Note: the PDK is modified. The flow below ran on IHP SG13G2 with a modified .lib file, in which the cells' delays, pin capacitances and power were randomly rescaled. The results are therefore not those of the original IHP SG13G2. The other PDK files (.lef, .gds, wire RC) are unchanged.

--- config.mk ---
export PLATFORM = ihp-sg13g2
export DESIGN_NAME = alu_pipe_flat
export DESIGN_NICKNAME = d
export VERILOG_FILES = /design/src/rtl/alu_pipe_if.sv /design/src/rtl/alu_pipe.sv /design/src/flat_wrapper.sv
export SDC_FILE = /design/constraint.sdc
export NUM_CORES = 1
export LEC_CHECK = 0
export ABC_AREA = 1
export BUFFER_PORTS_ARGS = -buffer_cell sg13g2_buf_2
export CAP_MARGIN = 20
export CORE_ASPECT_RATIO = 1.25
export CORE_MARGIN = 24
export CORE_UTILIZATION = 30
export CTS_BUF_LIST = sg13g2_buf_2
export CTS_CLUSTER_DIAMETER = 60
export DETAILED_ROUTE_END_ITERATION = 8
export LIB_FILES = /design/modified/sg13g2_stdcell_typ_1p20V_25C.lib
export PLACE_DENSITY = 0.55
export SETUP_SLACK_MARGIN = 0.5
export SLEW_MARGIN = 10
export SYNTH_ARGS = -nofsm -noshare
export SYNTH_HDL_FRONTEND = slang
export SYNTH_SLANG_ARGS = --single-unit
export TNS_END_PERCENT = 10
--- constraint.sdc ---
create_clock -name CLK -period 1.56 [get_ports CLK]
set_input_delay 0.078 -clock CLK [delete_from_list [all_inputs] [get_ports CLK]]
set_output_delay 0.078 -clock CLK [all_outputs]
set_load 0.02 [all_outputs]
--- src/rtl/alu_pipe_if.sv ---
// rtl/alu_pipe_if.sv - handshake and operand/result bundle for alu_pipe
interface alu_pipe_if #(
  parameter int WIDTH = 8
);
  logic             InValid;
  logic             InReady;
  logic [3:0]       ALUOp;
  logic [WIDTH-1:0] A;
  logic [WIDTH-1:0] B;
  logic             OutValid;
  logic             OutReady;
  logic [WIDTH-1:0] Result;
  logic             Zero;
  logic             Carry;

  modport master (
    output InValid, ALUOp, A, B, OutReady,
    input  InReady, OutValid, Result, Zero, Carry
  );

  modport slave (
    input  InValid, ALUOp, A, B, OutReady,
    output InReady, OutValid, Result, Zero, Carry
  );
endinterface

--- src/rtl/alu_pipe.sv ---
// rtl/alu_pipe.sv - registered ALU with valid/ready handshake and Carry/Zero flags
// Iterative shift-add multiply (op 1011) is built only when ALU_MUL_EN is defined.
module alu_pipe #(
  parameter int WIDTH = 8
) (
  input  logic      CLK,
  input  logic      Reset,
  alu_pipe_if.slave bus
);
  localparam int               SHW    = $clog2(WIDTH) + 1;
  localparam logic [WIDTH-1:0] W_LIM  = WIDTH'(WIDTH);
  localparam logic [3:0]       OP_MUL = 4'b1011;

  logic             r_out_valid;
  logic [WIDTH-1:0] r_result;
  logic             r_zero;
  logic             r_carry;

  logic             w_out_free;
  logic             w_in_ready;
  logic             w_accept;
  logic             w_single_load;
  logic [WIDTH:0]   w_sum;
  logic [WIDTH:0]   w_diff;
  logic [SHW-2:0]   w_shamt;
  logic [WIDTH-1:0] w_res;
  logic             w_cy;

  assign w_out_free = !r_out_valid || bus.OutReady;
  assign w_sum      = {1'b0, bus.A} + {1'b0, bus.B};
  assign w_diff     = {1'b0, bus.A} - {1'b0, bus.B};
  assign w_shamt    = bus.A[SHW-2:0];

  always_comb begin
    w_res = '0;
    w_cy  = 1'b0;
    case (bus.ALUOp)
      4'b0000: begin w_res = w_sum[WIDTH-1:0]; w_cy = w_sum[WIDTH]; end
      4'b0001: w_res = bus.A | bus.B;
      4'b0010: w_res = bus.A & bus.B;
      4'b0011: w_res = {{(WIDTH-1){1'b0}}, (bus.A < bus.B)};
      4'b0100: w_res = {{(WIDTH-1){1'b0}}, (bus.A == bus.B)};
      4'b0101: w_res = {{(WIDTH-1){1'b0}}, (bus.A != bus.B)};
      4'b0110: w_res = (bus.A >= W_LIM) ? '0 : (bus.B >> w_shamt);
      4'b0111: w_res = (bus.A >= W_LIM) ? '0 : (bus.B << w_shamt);
      4'b1000: w_res = '0 - bus.B;
      4'b1001: begin w_res = w_diff[WIDTH-1:0]; w_cy = w_diff[WIDTH]; end
      4'b1010: w_res = bus.A ^ bus.B;
      default: ;
    endcase
  end

`ifdef ALU_MUL_EN
  typedef enum logic [1:0] {S_IDLE, S_MUL, S_DONE} state_t;

  localparam logic [SHW-1:0] CNT_LAST = SHW'(WIDTH - 1);

  state_t             r_state;
  logic [2*WIDTH-1:0] r_acc;
  logic [2*WIDTH-1:0] r_mcand;
  logic [WIDTH-1:0]   r_mplier;
  logic [SHW-1:0]     r_count;
  logic               w_mul_load;

  assign w_in_ready    = (r_state == S_IDLE) && w_out_free;
  assign w_accept      = bus.InValid && w_in_ready;
  assign w_single_load = w_accept && (bus.ALUOp != OP_MUL);
  assign w_mul_load    = (r_state == S_DONE) && w_out_free;

  // Partial product 0 is folded into the accept cycle so an unstalled
  // multiply reaches the output register WIDTH+1 cycles after accept.
  always_ff @(posedge CLK or posedge Reset) begin
    if (Reset) begin
      r_state  <= S_IDLE;
      r_acc    <= '0;
      r_mcand  <= '0;
      r_mplier <= '0;
      r_count  <= '0;
    end else begin
      case (r_state)
        S_IDLE: begin
          if (w_accept && (bus.ALUOp == OP_MUL)) begin
            r_acc    <= bus.B[0] ? {{WIDTH{1'b0}}, bus.A} : '0;
            r_mcand  <= {{(WIDTH-1){1'b0}}, bus.A, 1'b0};
            r_mplier <= {1'b0, bus.B[WIDTH-1:1]};
            r_count  <= SHW'(1);
            r_state  <= S_MUL;
          end
        end
        S_MUL: begin
          if (r_mplier[0]) r_acc <= r_acc + r_mcand;
          r_mcand  <= r_mcand << 1;
          r_mplier <= r_mplier >> 1;
          r_count  <= r_count + 1'b1;
          if (r_count == CNT_LAST) r_state <= S_DONE;
        end
        S_DONE: begin
          if (w_out_free) r_state <= S_IDLE;
        end
        default: r_state <= S_IDLE;
      endcase
    end
  end
`else
  assign w_in_ready    = w_out_free;
  assign w_accept      = bus.InValid && w_in_ready;
  assign w_single_load = w_accept;
`endif

  always_ff @(posedge CLK or posedge Reset) begin
    if (Reset) begin
      r_out_valid <= 1'b0;
      r_result    <= '0;
      r_zero      <= 1'b0;
      r_carry     <= 1'b0;
    end else begin
`ifdef ALU_MUL_EN
      if (w_mul_load) begin
        r_result    <= r_acc[WIDTH-1:0];
        r_zero      <= (r_acc[WIDTH-1:0] == '0);
        r_carry     <= |r_acc[2*WIDTH-1:WIDTH];
        r_out_valid <= 1'b1;
      end else
`endif
      if (w_single_load) begin
        r_result    <= w_res;
        r_zero      <= (w_res == '0);
        r_carry     <= w_cy;
        r_out_valid <= 1'b1;
      end else if (bus.OutReady) begin
        r_out_valid <= 1'b0;
      end
    end
  end

  assign bus.InReady  = w_in_ready;
  assign bus.OutValid = r_out_valid;
  assign bus.Result   = r_result;
  assign bus.Zero     = r_zero;
  assign bus.Carry    = r_carry;
endmodule

--- src/flat_wrapper.sv ---
// flat-port wrapper written by rule: the top's interface ports become plain ports
module alu_pipe_flat 
#(
  parameter int WIDTH = 8
)
  (CLK, Reset, bus_InValid, bus_ALUOp, bus_A, bus_B, bus_OutReady, bus_InReady, bus_OutValid, bus_Result, bus_Zero, bus_Carry);
  alu_pipe_if #(.WIDTH(WIDTH)) bus_i ();
  input  logic CLK;
  input  logic Reset;
  input wire logic [$bits(bus_i.InValid)-1:0] bus_InValid;
  input wire logic [$bits(bus_i.ALUOp)-1:0] bus_ALUOp;
  input wire logic [$bits(bus_i.A)-1:0] bus_A;
  input wire logic [$bits(bus_i.B)-1:0] bus_B;
  input wire logic [$bits(bus_i.OutReady)-1:0] bus_OutReady;
  output wire logic [$bits(bus_i.InReady)-1:0] bus_InReady;
  output wire logic [$bits(bus_i.OutValid)-1:0] bus_OutValid;
  output wire logic [$bits(bus_i.Result)-1:0] bus_Result;
  output wire logic [$bits(bus_i.Zero)-1:0] bus_Zero;
  output wire logic [$bits(bus_i.Carry)-1:0] bus_Carry;
  assign bus_i.InValid = bus_InValid;
  assign bus_i.ALUOp = bus_ALUOp;
  assign bus_i.A = bus_A;
  assign bus_i.B = bus_B;
  assign bus_i.OutReady = bus_OutReady;
  assign bus_InReady = bus_i.InReady;
  assign bus_OutValid = bus_i.OutValid;
  assign bus_Result = bus_i.Result;
  assign bus_Zero = bus_i.Zero;
  assign bus_Carry = bus_i.Carry;
  alu_pipe #(.WIDTH(WIDTH)) u_core (.CLK(CLK), .Reset(Reset), .bus(bus_i));
endmodule
--- ihp-sg13g2_excerpts/config.mk ---
# Some lines of ihp-sg13g2/config.mk
# The design's config.mk overrides what is set with ?=.
export DONT_USE_CELLS += \
sg13g2_lgcp_1 \
sg13g2_sighold \
sg13g2_slgcp_1 \
sg13g2_dfrbp_2
export IO_PLACER_V ?= Metal2
export IO_PLACER_H ?= Metal3
export CORE_MARGIN ?= 17.5
export PLACE_DENSITY ?= 0.65
export MIN_ROUTING_LAYER    ?= Metal2
export MAX_ROUTING_LAYER    ?= Metal5
--- ihp-sg13g2_excerpts/tech.lef ---
# Some lines of ihp-sg13g2/lef/sg13g2_tech.lef
LAYER Metal2
  TYPE ROUTING ;
  DIRECTION VERTICAL ;
  PITCH 0.48 ;
  WIDTH 0.20 ;
END Metal2
LAYER Metal3
  TYPE ROUTING ;
  DIRECTION HORIZONTAL ;
  PITCH 0.42 ;
  WIDTH 0.20 ;
END Metal3
LAYER Metal4
  TYPE ROUTING ;
  DIRECTION VERTICAL ;
  PITCH 0.48 ;
  WIDTH 0.20 ;
END Metal4
LAYER Metal5
  TYPE ROUTING ;
  DIRECTION HORIZONTAL ;
  PITCH 0.42 ;
  WIDTH 0.20 ;
END Metal5
# Some lines of ihp-sg13g2/lef/sg13g2_stdcell.lef
SITE CoreSite
  CLASS CORE ;
  SIZE 0.48 BY 3.78 ;
END CoreSite
--- ihp-sg13g2_excerpts/setRC.tcl ---
# Some lines of ihp-sg13g2/setRC.tcl
# kohm/um and pF/um, for estimates until the routed wires are extracted.
set_layer_rc -layer Metal2 -resistance 2.53519E-03 -capacitance 1.69121E-04
set_layer_rc -layer Metal3 -resistance 1.54329E-03 -capacitance 1.82832E-04
set_layer_rc -layer Metal4 -resistance 6.31424E-04 -capacitance 1.66454E-04
set_layer_rc -layer Metal5 -resistance 6.84051E-04 -capacitance 8.57431E-05
set_wire_rc -signal -resistance 2.07259E-03 -capacitance 1.73072E-04
set_wire_rc -clock -resistance 2.48603E-03 -capacitance 1.44812E-04
--- ihp-sg13g2_excerpts/modified/cells.lib ---
/* Modified .lib (not the original IHP SG13G2 values) */
/* An excerpt, not the whole library; the values are the modified ones that the flow read. It holds,
   for a selection of cell families, the type with the most total area after synthesis of run 1.
   Some cells of the worst setup path after synthesis of run 1 are included. Some of that path's
   arcs have their delay table, with only the index points near the path's slews and loads. Where
   several tables fit an arc's edges, the slowest sets its delay; tables that set no delay on this
   path are left out. Further tables are examples, with their first few index points only.
   Everything else is left out. */
/* /design/modified/sg13g2_stdcell_typ_1p20V_25C.lib (modified) */
library (sg13g2_stdcell_typ_1p20V_25C) {
  delay_model : table_lookup;
  capacitive_load_unit (1,pf);
  leakage_power_unit : "1pW";
  time_unit : "1ns";
  voltage_unit : "1V";
  input_threshold_pct_fall : 50;
  input_threshold_pct_rise : 50;
  nom_voltage : 1.2;
  output_threshold_pct_fall : 50;
  output_threshold_pct_rise : 50;
  slew_lower_threshold_pct_fall : 20;
  slew_lower_threshold_pct_rise : 20;
  slew_upper_threshold_pct_fall : 80;
  slew_upper_threshold_pct_rise : 80;
  power_lut_template (POWER_7x7ds1) {
    variable_1 : input_transition_time;
    variable_2 : total_output_net_capacitance;
  }
  lu_table_template (TIMING_DELAY_7x7ds1) {
    variable_1 : input_net_transition;
    variable_2 : total_output_net_capacitance;
  }
  power_lut_template (passive_POWER_7x1ds1) {
    variable_1 : input_transition_time;
  }
  cell (sg13g2_a21oi_1) {
    area : 9.072;
    cell_leakage_power : 91.5816;
    pin (Y) {
      direction : "output";
      function : "!((A1*A2)+B1)";
      timing () {
        related_pin : "A1";
        timing_sense : negative_unate;
        timing_type : combinational;
        cell_rise (TIMING_DELAY_7x7ds1) {
          index_1 ("0.0186, 0.0966");
          index_2 ("0.001, 0.0234");
          values ( \
            "0.0600451, 0.22874", \
            "0.0929892, 0.270287" \
          );
        }
      }
    }
    pin (A1) {
      direction : "input";
      capacitance : 0.00298378;
    }
    pin (A2) {
      direction : "input";
      capacitance : 0.003019;
    }
    pin (B1) {
      direction : "input";
      capacitance : 0.00284951;
    }
  }
  cell (sg13g2_and3_1) {
    area : 12.7008;
    cell_leakage_power : 120.263;
    pin (X) {
      direction : "output";
      function : "(A*B*C)";
      timing () {
        related_pin : "A";
        timing_sense : positive_unate;
        timing_type : combinational;
        cell_rise (TIMING_DELAY_7x7ds1) {
          index_1 ("0.0186, 0.0966");
          index_2 ("0.001, 0.0234, 0.039");
          values ( \
            "0.0997894, 0.183714, 0.232513", \
            "0.135087, 0.219578, 0.268697" \
          );
        }
      }
    }
    pin (A) {
      direction : "input";
      capacitance : 0.00284001;
    }
    pin (B) {
      direction : "input";
      capacitance : 0.00281614;
    }
    pin (C) {
      direction : "input";
      capacitance : 0.00282518;
    }
  }
  cell (sg13g2_buf_8) {
    area : 23.5872;
    cell_leakage_power : 838.155;
    pin (X) {
      direction : "output";
      function : "A";
      timing () {
        related_pin : "A";
        timing_sense : positive_unate;
        timing_type : combinational;
        cell_rise (TIMING_DELAY_7x7ds1) {
          index_1 ("0.0186, 0.0966, 0.174");
          index_2 ("0.001, 0.1872, 0.312");
          values ( \
            "0.0586639, 0.135147, 0.181207", \
            "0.0983624, 0.17608, 0.221984", \
            "0.12419, 0.203969, 0.249774" \
          );
        }
      }
    }
    pin (A) {
      direction : "input";
      capacitance : 0.00865144;
    }
  }
  cell (sg13g2_dfrbpq_1) {
    area : 48.9888;
    cell_leakage_power : 479.885;
    pin (Q) {
      direction : "output";
      function : "IQ";
      timing () {
        related_pin : "CLK";
        timing_sense : non_unate;
        timing_type : rising_edge;
        cell_fall (TIMING_DELAY_7x7ds1) {
          index_1 ("0.0186, 0.0966, 0.174");
          index_2 ("0.001, 0.0234, 0.039");
          values ( \
            "0.194399, 0.263489, 0.307101", \
            "0.241786, 0.311035, 0.35482", \
            "0.273643, 0.342855, 0.386592" \
          );
        }
      }
    }
    pin (CLK) {
      direction : "input";
      capacitance : 0.00227114;
      internal_power () {
        rise_power (passive_POWER_7x1ds1) {
          index_1 ("0.0186, 0.0966");
          values ( \
            "0.0143608, 0.0138587" \
          );
        }
      }
    }
    pin (D) {
      direction : "input";
      capacitance : 0.00116409;
    }
    pin (RESET_B) {
      direction : "input";
      capacitance : 0.00417106;
    }
    ff (IQ,IQN) {
      clear : "RESET_B'";
      clocked_on : "CLK";
      next_state : "D";
    }
  }
  cell (sg13g2_inv_1) {
    area : 5.4432;
    cell_leakage_power : 93.8748;
    pin (Y) {
      direction : "output";
      function : "!(A)";
    }
    pin (A) {
      direction : "input";
      capacitance : 0.00252336;
    }
  }
  cell (sg13g2_inv_2) {
    area : 7.2576;
    pin (Y) {
      direction : "output";
      function : "!(A)";
      timing () {
        related_pin : "A";
        timing_sense : negative_unate;
        timing_type : combinational;
        cell_rise (TIMING_DELAY_7x7ds1) {
          index_1 ("0.0186, 0.0966, 0.174, 0.3294");
          index_2 ("0.001, 0.0468, 0.078");
          values ( \
            "0.0198488, 0.0935753, 0.141579", \
            "0.0373665, 0.140655, 0.190584", \
            "0.0458724, 0.177717, 0.233637", \
            "0.0560265, 0.235417, 0.305867" \
          );
        }
      }
    }
    pin (A) {
      direction : "input";
      capacitance : 0.00499389;
    }
  }
  cell (sg13g2_mux2_1) {
    area : 18.144;
    cell_leakage_power : 201.998;
    pin (X) {
      direction : "output";
      function : "(!S*A0)+(S*A1)";
      timing () {
        related_pin : "A0";
        timing_sense : positive_unate;
        timing_type : combinational;
        cell_rise (TIMING_DELAY_7x7ds1) {
          index_1 ("0.0186, 0.0966, 0.174");
          index_2 ("0.001, 0.0234, 0.039");
          values ( \
            "0.102647, 0.1944, 0.252074", \
            "0.148788, 0.240974, 0.298773", \
            "0.180187, 0.273533, 0.331518" \
          );
        }
      }
    }
    pin (A0) {
      direction : "input";
      capacitance : 0.00280836;
    }
    pin (A1) {
      direction : "input";
      capacitance : 0.00291346;
    }
    pin (S) {
      direction : "input";
      capacitance : 0.00510081;
    }
  }
  cell (sg13g2_nand2_1) {
    area : 7.2576;
    cell_leakage_power : 83.683;
    pin (Y) {
      direction : "output";
      function : "!(A*B)";
      internal_power () {
        related_pin : "B";
        rise_power (POWER_7x7ds1) {
          index_1 ("0.0186, 0.0966, 0.174");
          index_2 ("0.001, 0.0234");
          values ( \
            "0.00214833, 0.00231082", \
            "0.00198032, 0.00216089", \
            "0.00210844, 0.00209298" \
          );
        }
      }
    }
    pin (A) {
      direction : "input";
      capacitance : 0.00274163;
    }
    pin (B) {
      direction : "input";
      capacitance : 0.00282921;
    }
  }
  cell (sg13g2_nand2_2) {
    area : 10.8864;
    pin (Y) {
      direction : "output";
      function : "!(A*B)";
      timing () {
        related_pin : "A";
        timing_sense : negative_unate;
        timing_type : combinational;
        cell_fall (TIMING_DELAY_7x7ds1) {
          index_1 ("0.0966, 0.174");
          index_2 ("0.001, 0.0468");
          values ( \
            "0.0457443, 0.159692", \
            "0.0568318, 0.193492" \
          );
        }
      }
    }
    pin (A) {
      direction : "input";
      capacitance : 0.00531204;
    }
    pin (B) {
      direction : "input";
      capacitance : 0.00542747;
    }
  }
  cell (sg13g2_nor2_1) {
    area : 7.2576;
    cell_leakage_power : 97.0205;
    pin (Y) {
      direction : "output";
      function : "!(A+B)";
      timing () {
        related_pin : "A";
        timing_sense : negative_unate;
        timing_type : combinational;
        cell_rise (TIMING_DELAY_7x7ds1) {
          index_1 ("0.0186, 0.0966, 0.174");
          index_2 ("0.001, 0.0234");
          values ( \
            "0.0411089, 0.169459", \
            "0.0642984, 0.199959", \
            "0.0768986, 0.226572" \
          );
        }
      }
      internal_power () {
        related_pin : "B";
        rise_power (POWER_7x7ds1) {
          index_1 ("0.0186, 0.0966");
          index_2 ("0.001, 0.0234, 0.039");
          values ( \
            "0.00270526, 0.00321125, 0.00321429", \
            "0.00260423, 0.00290449, 0.00294751" \
          );
        }
      }
    }
    pin (A) {
      direction : "input";
      capacitance : 0.00288865;
    }
    pin (B) {
      direction : "input";
      capacitance : 0.00277311;
    }
  }
  cell (sg13g2_o21ai_1) {
    area : 9.072;
    cell_leakage_power : 97.5128;
    pin (Y) {
      direction : "output";
      function : "!((A1+A2)*B1)";
      timing () {
        related_pin : "B1";
        timing_sense : negative_unate;
        timing_type : combinational;
        when : "(!A1 * A2)";
        cell_fall (TIMING_DELAY_7x7ds1) {
          index_1 ("0.0966, 0.174");
          index_2 ("0.001, 0.0234");
          values ( \
            "0.0487528, 0.15666", \
            "0.0592387, 0.188725" \
          );
        }
      }
    }
    pin (A1) {
      direction : "input";
      capacitance : 0.00377614;
    }
    pin (A2) {
      direction : "input";
      capacitance : 0.00374147;
    }
    pin (B1) {
      direction : "input";
      capacitance : 0.00359479;
    }
  }
  cell (sg13g2_xnor2_1) {
    area : 14.5152;
    cell_leakage_power : 262.935;
    pin (Y) {
      direction : "output";
      function : "!(A^B)";
      timing () {
        related_pin : "A";
        timing_sense : non_unate;
        timing_type : combinational;
        cell_rise (TIMING_DELAY_7x7ds1) {
          index_1 ("0.0186, 0.0966");
          index_2 ("0.001, 0.0234, 0.039");
          values ( \
            "0.0462367, 0.158453, 0.234895", \
            "0.0696471, 0.185796, 0.262547" \
          );
        }
      }
    }
    pin (A) {
      direction : "input";
      capacitance : 0.00545314;
    }
    pin (B) {
      direction : "input";
      capacitance : 0.00493566;
    }
  }
}
(results with the modified .lib)
Word-level counts from Yosys, hierarchy flattened

Cells that the tools add are included.

Eq/ne operators: 12
Muxes and demuxes: 6
Add/sub/neg operators: 3
Shift-type cells: 2
Bitwise gates (word level): 3
Magnitude comparators: 2
Reductions and logical operators: 6

Operator list:

| kind                  | number |
|---|---|
| $pmux W8 S11          | 1 |
| $eq A4 B3 Y1 const B  | 4 |
| $mux W8               | 2 |
| $eq A4 B4 Y1 const B  | 3 |
| $add A8 B8 Y9         | 1 |
| $sub A8 B8 Y9         | 1 |
| $and A8 B8 Y8         | 1 |
| $eq A4 B2 Y1 const B  | 2 |
| $eq A8 B8 Y1          | 1 |
| $ge A8 B4 Y1 const B  | 1 |
| $logic_not A8 Y1      | 1 |
| $lt A8 B8 Y1          | 1 |
| $ne A8 B8 Y1          | 1 |
| $or A8 B8 Y8          | 1 |
| $shl A8 B3 Y8         | 1 |
| $shr A8 B3 Y8         | 1 |
| $sub A1 B8 Y8 const A | 1 |
| $xor A8 B8 Y8         | 1 |
| $eq A4 B1 Y1 const B  | 1 |
| $logic_not A4 Y1      | 1 |
| $mux W1               | 2 |
| $pmux W1 S2           | 1 |
| $reduce_bool A2 Y1    | 1 |
| $logic_and A1 B1 Y1   | 1 |
| other kinds (2)       | 2 |

Register bits: 11
Logic and storage cells: 38
Input port bits: 24
Output and inout port bits: 12

Longest topological paths before layout

Gate-level depths: netlist of run 1.

Depth after elaboration: 4
Depth in mapped cells: 19
Gate-level depth less buffers: 18

Least setup slack after synthesis of run 1

Ideal clock, no wire load.

Path type: register -> register
From: register u_core.r_out_valid, in the netlist u_core.bus.OutValid
To: register u_core.r_zero, in the netlist u_core.bus.Zero
Stages on the path, launching flop included: 15
Clock period less this slack: 1.429 ns
Library setup time: 0.146 ns
Data arrival time: 1.283 ns
Required time: 1.414 ns
Slack: 0.131 ns
Buffers on the path: 0
Cell sequence: dfrbpq_1 nand2b_1 nand2_2 inv_2 o21ai_1 nor3_1 nand3_1 nor2_1 nand2_1 nor2_1 nor2b_1 nand2_1 nor2_2 nand2_1 nand2_1

Cells in the longest elaborated chain, start to end: 3

RTL lines:

| item                     | line               | source |
|---|---|---|
| start: declaration       | alu_pipe.sv:14     | `logic r_out_valid;` |
| start signal: assignment | alu_pipe.sv:112    | `r_out_valid <= 1'b0;` |
| start signal: assignment | alu_pipe.sv:129    | `r_out_valid <= 1'b1;` |
| start signal: assignment | alu_pipe.sv:131    | `r_out_valid <= 1'b0;` |
| $logic_not A1 Y1         | alu_pipe.sv:29     | `assign w_out_free = !r_out_valid \|\| bus.OutReady;` |
| $logic_or A1 B1 Y1       | alu_pipe.sv:29     |  |
| via bus_InReady          | flat_wrapper.sv:15 | `output wire logic [$bits(bus_i.InReady)-1:0] bus_InReady;` |
| $logic_and A1 B1 Y1      | alu_pipe.sv:106    | `assign w_accept = bus.InValid && w_in_ready;` |
| end signal: assignment   | alu_pipe.sv:127    | `r_zero <= (w_res == '0);` |
| end: declaration         | alu_pipe.sv:16     | `logic r_zero;` |

The timed path passes the listed nets, and every way through them passes these cells.
A chain may end at the register's enable or synchronous reset.

Worst setup path after layout of run 1

From: input bus_ALUOp[1]
To: register u_core.r_zero, in the netlist u_core.bus.Zero

Cells in the longest elaborated chain, start to end: 3
Elaborated cells on any way between the ends: 13
Those cells by class: eq/ne (10); mux (1); reduce/logical (2)

RTL lines:

| item                                       | line               | source |
|---|---|---|
| start: declaration                         | flat_wrapper.sv:11 | `input wire logic [$bits(bus_i.ALUOp)-1:0] bus_ALUOp;` |
| $eq A4 B4 Y1, or another cell as far along | alu_pipe.sv:37     | `case (bus.ALUOp)` |
| $pmux W8 S11 *                             | alu_pipe.sv:37     |  |
| $logic_not A8 Y1 *                         | alu_pipe.sv:127    |  |

Every way passes the cells marked *; elsewhere a longest branch is shown, timed or not.

Use of the excerpt's cells after synthesis of run 1

Instances and area:

| cell             | number | total area (sq um) |
|---|---|---|
| nand2_1          | 103    | 747.5 |
| dfrbpq_1         | 11     | 538.9 |
| nor2_1           | 44     | 319.3 |
| o21ai_1          | 34     | 308.4 |
| nand2_2          | 18     | 196.0 |
| inv_1            | 33     | 179.6 |
| buf_8            | 4      | 94.3 |
| mux2_1           | 5      | 90.7 |
| a21oi_1          | 5      | 45.4 |
| inv_2            | 6      | 43.5 |
| xnor2_1          | 2      | 29.0 |
| and3_1           | 1      | 12.7 |
| other types (16) | 96     | 936.2 |
| total            | 362    | 3541.6 |

Cell delays on the worst setup path before layout of run 1

Ideal clock, no wire load.

Path type: register -> register
Launch clock arrival: 0.0000 ns

Arc by arc:

| cell     | pins     | edge in and out | input transition (ns) | load (pF) | cell delay (ns) | output arrival (ns) |
|---|---|---|---|---|---|---|
| dfrbpq_1 | CLK to Q | rise to fall    | 0.0000                | 0.0228    | 0.2502          | 0.2502 |
| nand2b_1 | B to Y   | fall to rise    | 0.0969                | 0.0283    | 0.1392          | 0.3894 |
| nand2_2  | A to Y   | rise to fall    | 0.1266                | 0.0287    | 0.1242          | 0.5135 |
| inv_2    | A to Y   | fall to rise    | 0.1030                | 0.0347    | 0.1157          | 0.6292 |
| o21ai_1  | B1 to Y  | rise to fall    | 0.0981                | 0.0029    | 0.0581          | 0.6874 |
| nor3_1   | A to Y   | fall to rise    | 0.0420                | 0.0028    | 0.0982          | 0.7856 |
| nand3_1  | A to Y   | rise to fall    | 0.0746                | 0.0050    | 0.0830          | 0.8686 |
| nor2_1   | A to Y   | fall to rise    | 0.0702                | 0.0028    | 0.0670          | 0.9356 |
| nand2_1  | A to Y   | rise to fall    | 0.0462                | 0.0027    | 0.0431          | 0.9787 |
| nor2_1   | B to Y   | fall to rise    | 0.0323                | 0.0022    | 0.0456          | 1.0243 |
| nor2b_1  | B_N to Y | rise to rise    | 0.0417                | 0.0029    | 0.0914          | 1.1157 |
| nand2_1  | B to Y   | rise to fall    | 0.0522                | 0.0052    | 0.0602          | 1.1759 |
| nor2_2   | B to Y   | fall to rise    | 0.0441                | 0.0028    | 0.0427          | 1.2186 |
| nand2_1  | A to Y   | rise to fall    | 0.0340                | 0.0027    | 0.0395          | 1.2581 |
| nand2_1  | A to Y   | fall to rise    | 0.0292                | 0.0012    | 0.0245          | 1.2826 |

Data arrival time: 1.2826 ns
Required time: 1.4138 ns
Slack: 0.1312 ns

(results with the modified .lib)
==> run metrics, run 1 <==
Congestion Overflow GR=0; CP Capture Type=flop; Tightest Pin Transition=0.290 ns; Hold Fails Final Rpt=0; final worst setup slack=between 0.2 and 0.3 ns; max incr delay on CP=between 0.15 and 0.2 ns; TritonCTS Buffers=3; initial core utilization=a little under a third; routed len/inst=between 20 and 25 µm; Placeable Area=~0.011 mm²; Critical Path Start Type=input port; Ports=36; Hold Path Depth=4; final wirelength=roughly 9800 µm; DRC=0; FF+latch count, synth=11; reg2reg setup slack=0.30 ns; Synthesized Nets=roughly 390; H-tree depth=1; minimum clock period=about 1.3 ns; first-pass GRT wire length=between 15000 and 20000 µm; status=finished clean; routed vias/inst=5.88; FMAX=about 780 MHz; Placement Setup Slack=~0.0027 ns; Iter 0 DRT Violations=approximately 200; Die W=145 µm; Setup TNS=0 ns; Layout fillers=between 800 and 900; crit path from=bus_ALUOp[1]; port buffer count=35; family with the most delay on the worst path=simple AND/OR/NAND/NOR gates; row cnt=31; Reg-to-Reg End=u_core.bus.Zero; CTS Buffer Depth=2; initial antenna violation count=0; PwrDens=~270 mW/mm²; Inserted Diodes=0; fraction of layout cells with a size suffix above 1=between 20% and 30%; RR Startpoint=u_core.bus.OutValid; Worst Path Class, Setup=in2reg; Setup-failing EPs final=0; Nets=456; WP buf/inv=3; latest clock arrival within the worst-skew pair=about 0.17 ns; Cell Chain, Critical Path=buf_2 > inv_2 > nor2_1 > nand3_1 > buf_1 > o21ai_1 > nor3_1 > nand2_1 > nor2_1 > nand3_1 > nor2_2 > nor2b_2 > nand2_2 > nor2_2 > nand2_1 > nand2_1; r2r worst-path depth=14; period utilization=between 80% and 90%; cells after synthesis=362; sequential area share after synthesis=between 10% and 20%; syn avg cell area=between 9 and 10 µm²; Die Span Y=between 150 and 200 µm; Setup Skew=about 0.00043 ns; Critical Path RT=1.59 ns; register area=roughly 540 µm²; die area=around 0.025 mm²; Ys Warns=1; Critical Path AT=between 1 and 1.5 ns; number of global-route vias before repair=2465; max-fanout violation count=0; clock-pin slew on the worst setup and hold paths=0.06 ns; root buf cell=buf_2; RSZ-0062 raised after global routing=true; most common cell type on the critical path=nand2_1; library cells used by synthesis=28; Main synth FF type=dfrbpq_1; via count=2534; area grow syn2layout=17.7%; Tapcells=0; Routability Congestion=between 0.4 and 0.5; final core occ=between 30% and 40%; HP Class=in2reg; clk sink count=11; HPWL after DPL=~8400 µm; Synth Cell Area=0.00354 mm²; Max Slew Vio Count=0; end of the critical path=u_core.bus.Zero; CTS tree=built; crit path max-delay cell type=nor3_1; Multi-input gate area=~0.0027 mm²; leak pwr=about 380 nW; MaxCap Viol Count=0; post-route antenna net violation count=0; maximum number of pins on one net before global-route repair=9; aggregate global-route resource usage=5.30%; Slew HR=around nine tenths; TritonRoute pass-1 iters=4; worst IR drop on VDD=4.08 mV; instance count on the critical path=16; largest fanout on the critical path=3
==> layout make-up <==
| type | instances | area share, % |
|---|---|---|
| inverters | 39 | 5.70 |
| clock inverters | 1 | 0.131 |
| multi-input cells | 305 | 65.1 |
| repair buffers | 72 | 15.5 |
| clock buffers | 3 | 0.653 |
| flip-flops and latches | 11 | 13.0 |
==> report_power, final <==
part	total [mW]	switching, mW	internal [mW]
logic	0.446	0.240	0.206
registers	0.575	0.0130	0.562
clock network	0.115	0.0524	0.0621
==> logic make-up (layout without fill, tap and decap cells) <==
| group | Yosys count | after routing | share of synthesized area, % |
|---|---|---|---|
| flops | 11 | 11 | 15.2 |
| compound gates | 43 | 43 | 11.4 |
| simple gates | 253 | 253 | 59.2 |
| mux | 5 | 5 | 2.56 |
| buf+inv | 46 | 115 | 10.0 |
| xor+xnor | 4 | 4 | 1.64 |
==> registers in the layout (all words and copies together), names as in the netlist <==
| register | cells |
|---|---|
| u_core.bus.Carry | 1 |
| u_core.bus.OutValid | 1 |
| u_core.bus.Result | 8 |
| u_core.bus.Zero | 1 |
==> cell usage after synthesis (3+ instances only) <==
master    number  area, µm²
a21oi_1        5       45.4
buf_8          4       94.3
dfrbpq_1      11        539
inv_1         33        180
inv_2          6       43.5
mux2_1         5       90.7
nand2_1      103        748
nand2_2       18        196
nand2b_1      13        118
nand3_1       44        399
nor2_1        44        319
nor2b_1        9       81.6
nor3_1        10       90.7
nor4_1         3       32.7
o21ai_1       34        308
==> worst register-to-register path: stages (launching register included) <==
cell and delay [ns]:
dfrbpq_2 0.24, nand2b_1 0.05, nand2_2 0.07, inv_4 0.04
o21ai_1 0.06, nor3_2 0.09, nand3_1 0.12, nor2_1 0.07
nand2_1 0.06, nor2_2 0.05, nor2b_2 0.10, nand2_2 0.05
nor2_2 0.04, nand2_1 0.04, nand2_1 0.03
==> cells in the final DEF (no fill, tap or decap), drive strengths merged <==
master,count
o21ai,34
nor4,3
buf,75
nand3b,1
dfrbpq,11
xor2,2
nor2,46
a22oi,2
nand4,2
mux2,5
xnor2,2
a21o,1
nor2b,11
nor3,11
and3,1
inv,40
a21oi,5
nand3,44
nand2b,13
nand2,121
a221oi,1
==> how the worst min path moves through the flow <==
stage | from | to | slack [ns]
3_3_place_gp | bus_OutReady | u_core.bus.OutValid | 0.31
2_1_floorplan | bus_InValid | u_core.bus.OutValid | 0.23
5_1_grt | Reset | u_core.bus.Result[1] | 0.22
4_1_cts | bus_OutReady | u_core.bus.OutValid | 0.20
6_report | bus_OutReady | u_core.bus.OutValid | 0.20
3_5_place_dp | bus_OutReady | u_core.bus.OutValid | 0.32
==> metal layers <==
metal   vias up  wire length, µm  global-route usage (%)
Metal5        -                0                       0
Metal4        0              726                       0
Metal1     1314                -                       -
Metal3       86             4000                    7.52
Metal2     1134             5060                    14.6
==> through the flow <==
step | hold slack, ns | area (µm²) | instances | power [mW]
2_1_floorplan | 0.230 | 3550 | 362 | 0.845
3_3_place_gp | 0.312 | 3900 | 411 | 0.991
3_5_place_dp | 0.319 | 3900 | 411 | 0.993
6_report | 0.200 | 4170 | 431 | 1.14
4_1_cts | 0.202 | 4050 | 423 | 1.12
5_1_grt | 0.216 | 4170 | 431 | 1.20
==> what timing repair did <==
action,4_1_cts,5_1_grt
gates resized for setup,12,12
pin swaps,4,10
hold buffers,0,0
gates cloned,0,0
setup buffers,8,8
endpoints found under the setup margin,8,10
(Power assumes the default switching activity.)
==> run 2, diff against run 1 <==
==> constraint.sdc (replaced) <==
create_clock -name CLK -period 1.3 [get_ports CLK]
set_input_delay 0.065 -clock CLK [delete_from_list [all_inputs] [get_ports CLK]]
set_output_delay 0.065 -clock CLK [all_outputs]
set_load 0.02 [all_outputs]
(results with the modified .lib)
==> run metrics, run 2 (synthesized netlist as in run 1, its figures left out) <==
clock-pin slew on the worst setup and hold paths=0.06 ns; via count=2790; crit path max-delay cell type=dfrbpq_2; status=finished clean; Tapcells=0; H-tree depth=1; Ports=36; Setup-failing EPs final=0; Placement Setup Slack=-0.149 ns; Congestion Overflow GR=0; Inserted Diodes=0; Critical Path RT=between 1 and 1.5 ns; initial antenna violation count=0; Max Slew Vio Count=0; RR Startpoint=u_core.bus.OutValid; family with the most delay on the worst path=simple AND/OR/NAND/NOR gates; Tightest Pin Transition=~0.29 ns; FMAX=~800 MHz; HPWL after DPL=~8900 µm; initial core utilization=31.2%; row cnt=31; Iter 0 DRT Violations=between 100 and 150; max incr delay on CP=approximately 0.24 ns; MaxCap Viol Count=0; most common cell type on the critical path=nand2_2; Placeable Area=~0.011 mm²; period utilization=a little under 100%; CTS Buffer Depth=2; Non-Filler Instances=between 500 and 600; clk sink count=11; minimum clock period=roughly 1.3 ns; final wirelength=~10000 µm; DRC=0; CP Capture Type=flop; Cell Chain, Critical Path=nand2b_1 > nand2_2 > inv_4 > o21ai_1 > nor3_2 > nand3_1 > nor2_1 > nand2_1 > nor2_2 > nor2b_2 > nand2_2 > nor2_2 > nand2_2 > nand2_2; WP buf/inv=1; TritonCTS Buffers=3; post-route antenna net violation count=0; Setup Skew=roughly 0.0027 ns; die area=0.0246 mm²; Worst Path Class, Setup=reg2reg; Critical Path AT=~1.3 ns; worst IR drop on VDD=approximately 6.6 mV; largest fanout on the critical path=2; Critical Path Start Type=flop; Nets=about 560; CTS tree=built; port buffer count=35; number of global-route vias before repair=around 2800; maximum number of pins on one net before global-route repair=9; routed len/inst=between 15 and 20 µm; Die W=between 100 and 150 µm; TritonRoute pass-1 iters=4; routed vias/inst=5.25; area grow syn2layout=41.9%; crit path from=u_core.bus.OutValid; final worst setup slack=0.0448 ns; HP Class=in2async; first-pass GRT wire length=around 16000 µm; max reg flops=8; Routability Congestion=approximately 0.52; aggregate global-route resource usage=5.53%; PwrDens=about 290 mW/mm²; latest clock arrival within the worst-skew pair=about 0.17 ns; RSZ-0062 raised after global routing=true; most common cell after layout, fill and taps aside=buf_1; leak pwr=~350 nW; Hold Fails Final Rpt=0; root buf cell=buf_2; max-fanout violation count=0; number of cells after detailed placement=520; most frequent cells in the layout=buf_1, nand2_1, buf_2; Slew HR=88.4%; fraction of layout cells with a size suffix above 1=20.9%; Die Span Y=169 µm
run 2: worst paths after layout:
path                                        endpoint  slack (ns)  cells after the start
worst max-delay path                 u_core.bus.Zero        0.04                     14
worst min-delay path            u_core.bus.Result[2]        0.18                      2
worst max register to register       u_core.bus.Zero        0.04                     14
worst min register to register  u_core.bus.Result[6]        0.35                      2
max in group asynchronous       u_core.bus.Result[7]        0.85                      3
min in group CLK                 u_core.bus.OutValid        0.19                      4
run 2: layout make-up:
cell class	count	area [µm²]
Clock buffer	3	27.2
Clock inverter	1	5.44
Fill cell	817	6340
Inverter	39	234
Multi-Input combinational cell	305	2770
Sequential cell	11	541
Timing Repair Buffer	172	1450
run 2: power breakdown:
group / internal [mW] / switching [mW]
Sequential: 0.675 / 0.0150
Clock: 0.0744 / 0.0617
Combinational: 0.339 / 0.308
run 2: repair_timing:
action	CTS	global route
setup endpoints to repair	10	11
setup buffers	1	6
resized for setup	1	40
hold buffers	0	0
pin swaps	1	15
run 2: metrics by stage:
stage          area (µm²)  hold WS [ns]  power (mW)  TNS [ns]  utilization [%]
6_report             5020         0.179        1.47         0             44.2
5_1_grt              5020         0.204        1.55   -0.0469             44.2
4_1_cts              4770         0.184        1.43         0             42.0
3_5_place_dp         4730         0.331        1.30    -0.514             41.6
3_3_place_gp         4730         0.328        1.29    -0.522             41.6
2_1_floorplan        3550         0.217        1.01   -0.0365                -
run 2: layer usage:
| metal | routed length, µm | global-route usage, % |
|---|---|---|
| Metal5 | 0 | 0 |
| Metal4 | 270 | 0.300 |
| Metal3 | 4100 | 7.90 |
| Metal2 | 5790 | 14.8 |
==> run 3, diff against run 2 <==
--- a/config.mk
+++ b/config.mk
@@ -15,7 +15,8 @@
 export CTS_CLUSTER_DIAMETER = 60
 export DETAILED_ROUTE_END_ITERATION = 8
 export LIB_FILES = /design/modified/sg13g2_stdcell_typ_1p20V_25C.lib
-export PLACE_DENSITY = 0.55
+export PLACE_DENSITY = 0.57
+export RECOVER_POWER = 25
 export SETUP_SLACK_MARGIN = 0.5
 export SLEW_MARGIN = 10
 export SYNTH_ARGS = -nofsm -noshare
(results with the modified .lib)
==> run metrics, run 3 (synthesized netlist as in run 1, its figures left out) <==
Slew HR=between 90% and 100%; FMAX=797 MHz; Tapcells=0; H-tree depth=1; status=finished clean; WL Metal3=roughly 4100 µm; routed len/inst=roughly 19 µm; most common cell after layout, fill and taps aside=buf_1; clk sink count=11; first-pass GRT wire length=15600 µm; largest fanout on the critical path=7; final wirelength=between 10000 and 15000 µm; fraction of layout cells with a size suffix above 1=between 15 and 20%; r2r worst-path depth=14; switch share=a little over a quarter; row cnt=31; aggregate global-route resource usage=approximately 5.4%; RR Startpoint=u_core.bus.OutValid; initial core utilization=a little under a third; most frequent cells in the layout=buf_1, nand2_1, buf_2; Setup Skew=roughly 0.0017 ns; reg2reg setup slack=roughly 0.060 ns; Critical Path AT=around 1.3 ns; routed wl Metal4=511 µm; Nets=roughly 560; Layout fillers=between 800 and 900; Hold Fails Final Rpt=0; period utilization=a little over nine tenths; port buffer count=35; routed vias/inst=between 5 and 6; CTS tree=built; Metal2 WL=roughly 5500 µm; root buf cell=buf_2; Reg-to-Reg End=u_core.bus.Zero; MaxCap Viol Count=0; area grow syn2layout=40.7%; HPWL after DPL=between 8000 and 9000 µm; Inserted Diodes=0; Area after DPL=around 0.0048 mm²; Seq pwr share=between 40% and 50%; max-fanout violation count=0; Die W=approximately 150 µm; worst IR drop on VDD=between 6 and 7 mV; die area=0.0246 mm²; Setup-failing EPs final=0; CTS Buffer Depth=2; P_sw=around 0.38 mW; Tightest Pin Transition=0.196 ns; via count=~2800; Routability Congestion=approximately 0.53; max reg flops=8; Critical Path Start Type=input port; initial antenna violation count=0; DRC=0; TritonCTS Buffers=3; TritonRoute pass-1 iters=4; Critical Path RT=about 1.3 ns; Worst Path Class, Setup=in2reg; Max Slew Vio Count=0; Congestion Overflow GR=0; maximum number of pins on one net before global-route repair=9; Comb power frac=a little over two fifths; clock-pin slew on the worst setup and hold paths=around 0.05 ns; Setup TNS=0 ns; HP Class=in2async; leak pwr=~350 nW; Placeable Area=0.0114 mm²; Finished Cell Area=between 0.004 and 0.005 mm²; PwrDens=291 mW/mm²; post-route antenna net violation count=0; latest clock arrival within the worst-skew pair=0.16 ns; minimum clock period=around 1.3 ns; Ports=36; Die Span Y=approximately 170 µm; Iter 0 DRT Violations=around 170; P_int=1.07 mW; CP Capture Type=flop; Clk network pwr share=about 9%; number of global-route vias before repair=between 2000 and 3000; Hold-fix buffers, CTS=0; RSZ-0062 raised after global routing=true
-- run 3: changes by cell type in the layout (fill, tap and decap cells not counted), moves of 2 or more --
cell,delta
nor2_1,+3
nand2_1,+4
buf_1,+7
nand2_2,-4
nor2_2,-3
buf_4,-2
buf_2,+3
-- run 3: cell type report --
cell class              count  area (µm²)  area share (%)
clock buffers               3        27.2           0.546
clock inverters             1        5.44           0.109
inverters                  39         236            4.73
multi-input cells         305        2750            55.1
flip-flops and latches     11         541            10.8
repair buffers            178        1430            28.7
-- run 3: critical path, stage by stage --
cell and delay, ns:
buf_2 0.11, nand2_2 0.10, o21ai_1 0.20, nand2_2 0.08
nand2_2 0.04, nand2_2 0.06, nand2_2 0.04, nand2_2 0.06
nand2_2 0.04, nand2_2 0.06, nand2_2 0.04, nand2_2 0.06
nand2_1 0.05, nand2_1 0.05, nand3_1 0.04, nor2b_1 0.12
nand2_2 0.05, nand2_1 0.03
-- run 3: worst max path at each step --
stage          slack (ns)  cells past startpoint              end                 from
2_1_floorplan       -0.04                     14  u_core.bus.Zero  u_core.bus.OutValid
3_3_place_gp        -0.15                     17  u_core.bus.Zero             bus_B[0]
3_5_place_dp        -0.14                     16  u_core.bus.Zero             bus_A[1]
4_1_cts              0.02                     14  u_core.bus.Zero  u_core.bus.OutValid
5_1_grt             -0.08                     14  u_core.bus.Zero  u_core.bus.OutValid
6_report             0.05                     18  u_core.bus.Zero             bus_A[0]
-- run 3: power by group through the flow --
stage | Sequential, mW | Clock [mW] | Combinational [mW]
2_1_floorplan | 0.726 | 0 | 0.288
3_3_place_gp | 0.699 | 0 | 0.597
3_5_place_dp | 0.701 | 0 | 0.605
4_1_cts | 0.692 | 0.134 | 0.615
5_1_grt | 0.695 | 0.142 | 0.690
6_report | 0.691 | 0.131 | 0.628
-- run 3: metrics by stage --
step	instances	worst slack (ns)	power [mW]	utilization [%]	hold slack, ns
after floorplan	362	-0.0365	1.01	-	0.217
after global placement	527	-0.148	1.30	42.2	0.304
after detailed placement	527	-0.139	1.31	42.2	0.305
after CTS	536	0.0208	1.44	42.8	0.189
after global routing	537	-0.0751	1.53	43.9	0.199
final	537	0.0455	1.45	43.9	0.192
-- run 3: repair_timing --
action / in CTS / in global routing
pin swaps: 3 / 8
gates resized for setup: 0 / 23
setup buffers: 5 / 1
endpoints found under the setup margin: 10 / 12
-- run 3: layer usage --
metal | part of all wire (%) | GRT usage, % | vias up
Metal5 | 0 | 0 | -
Metal4 | 5.1 | 0 | 0
Metal3 | 41 | 7.77 | 81
Metal2 | 54 | 14.8 | 1222
Metal1 | - | - | 1526
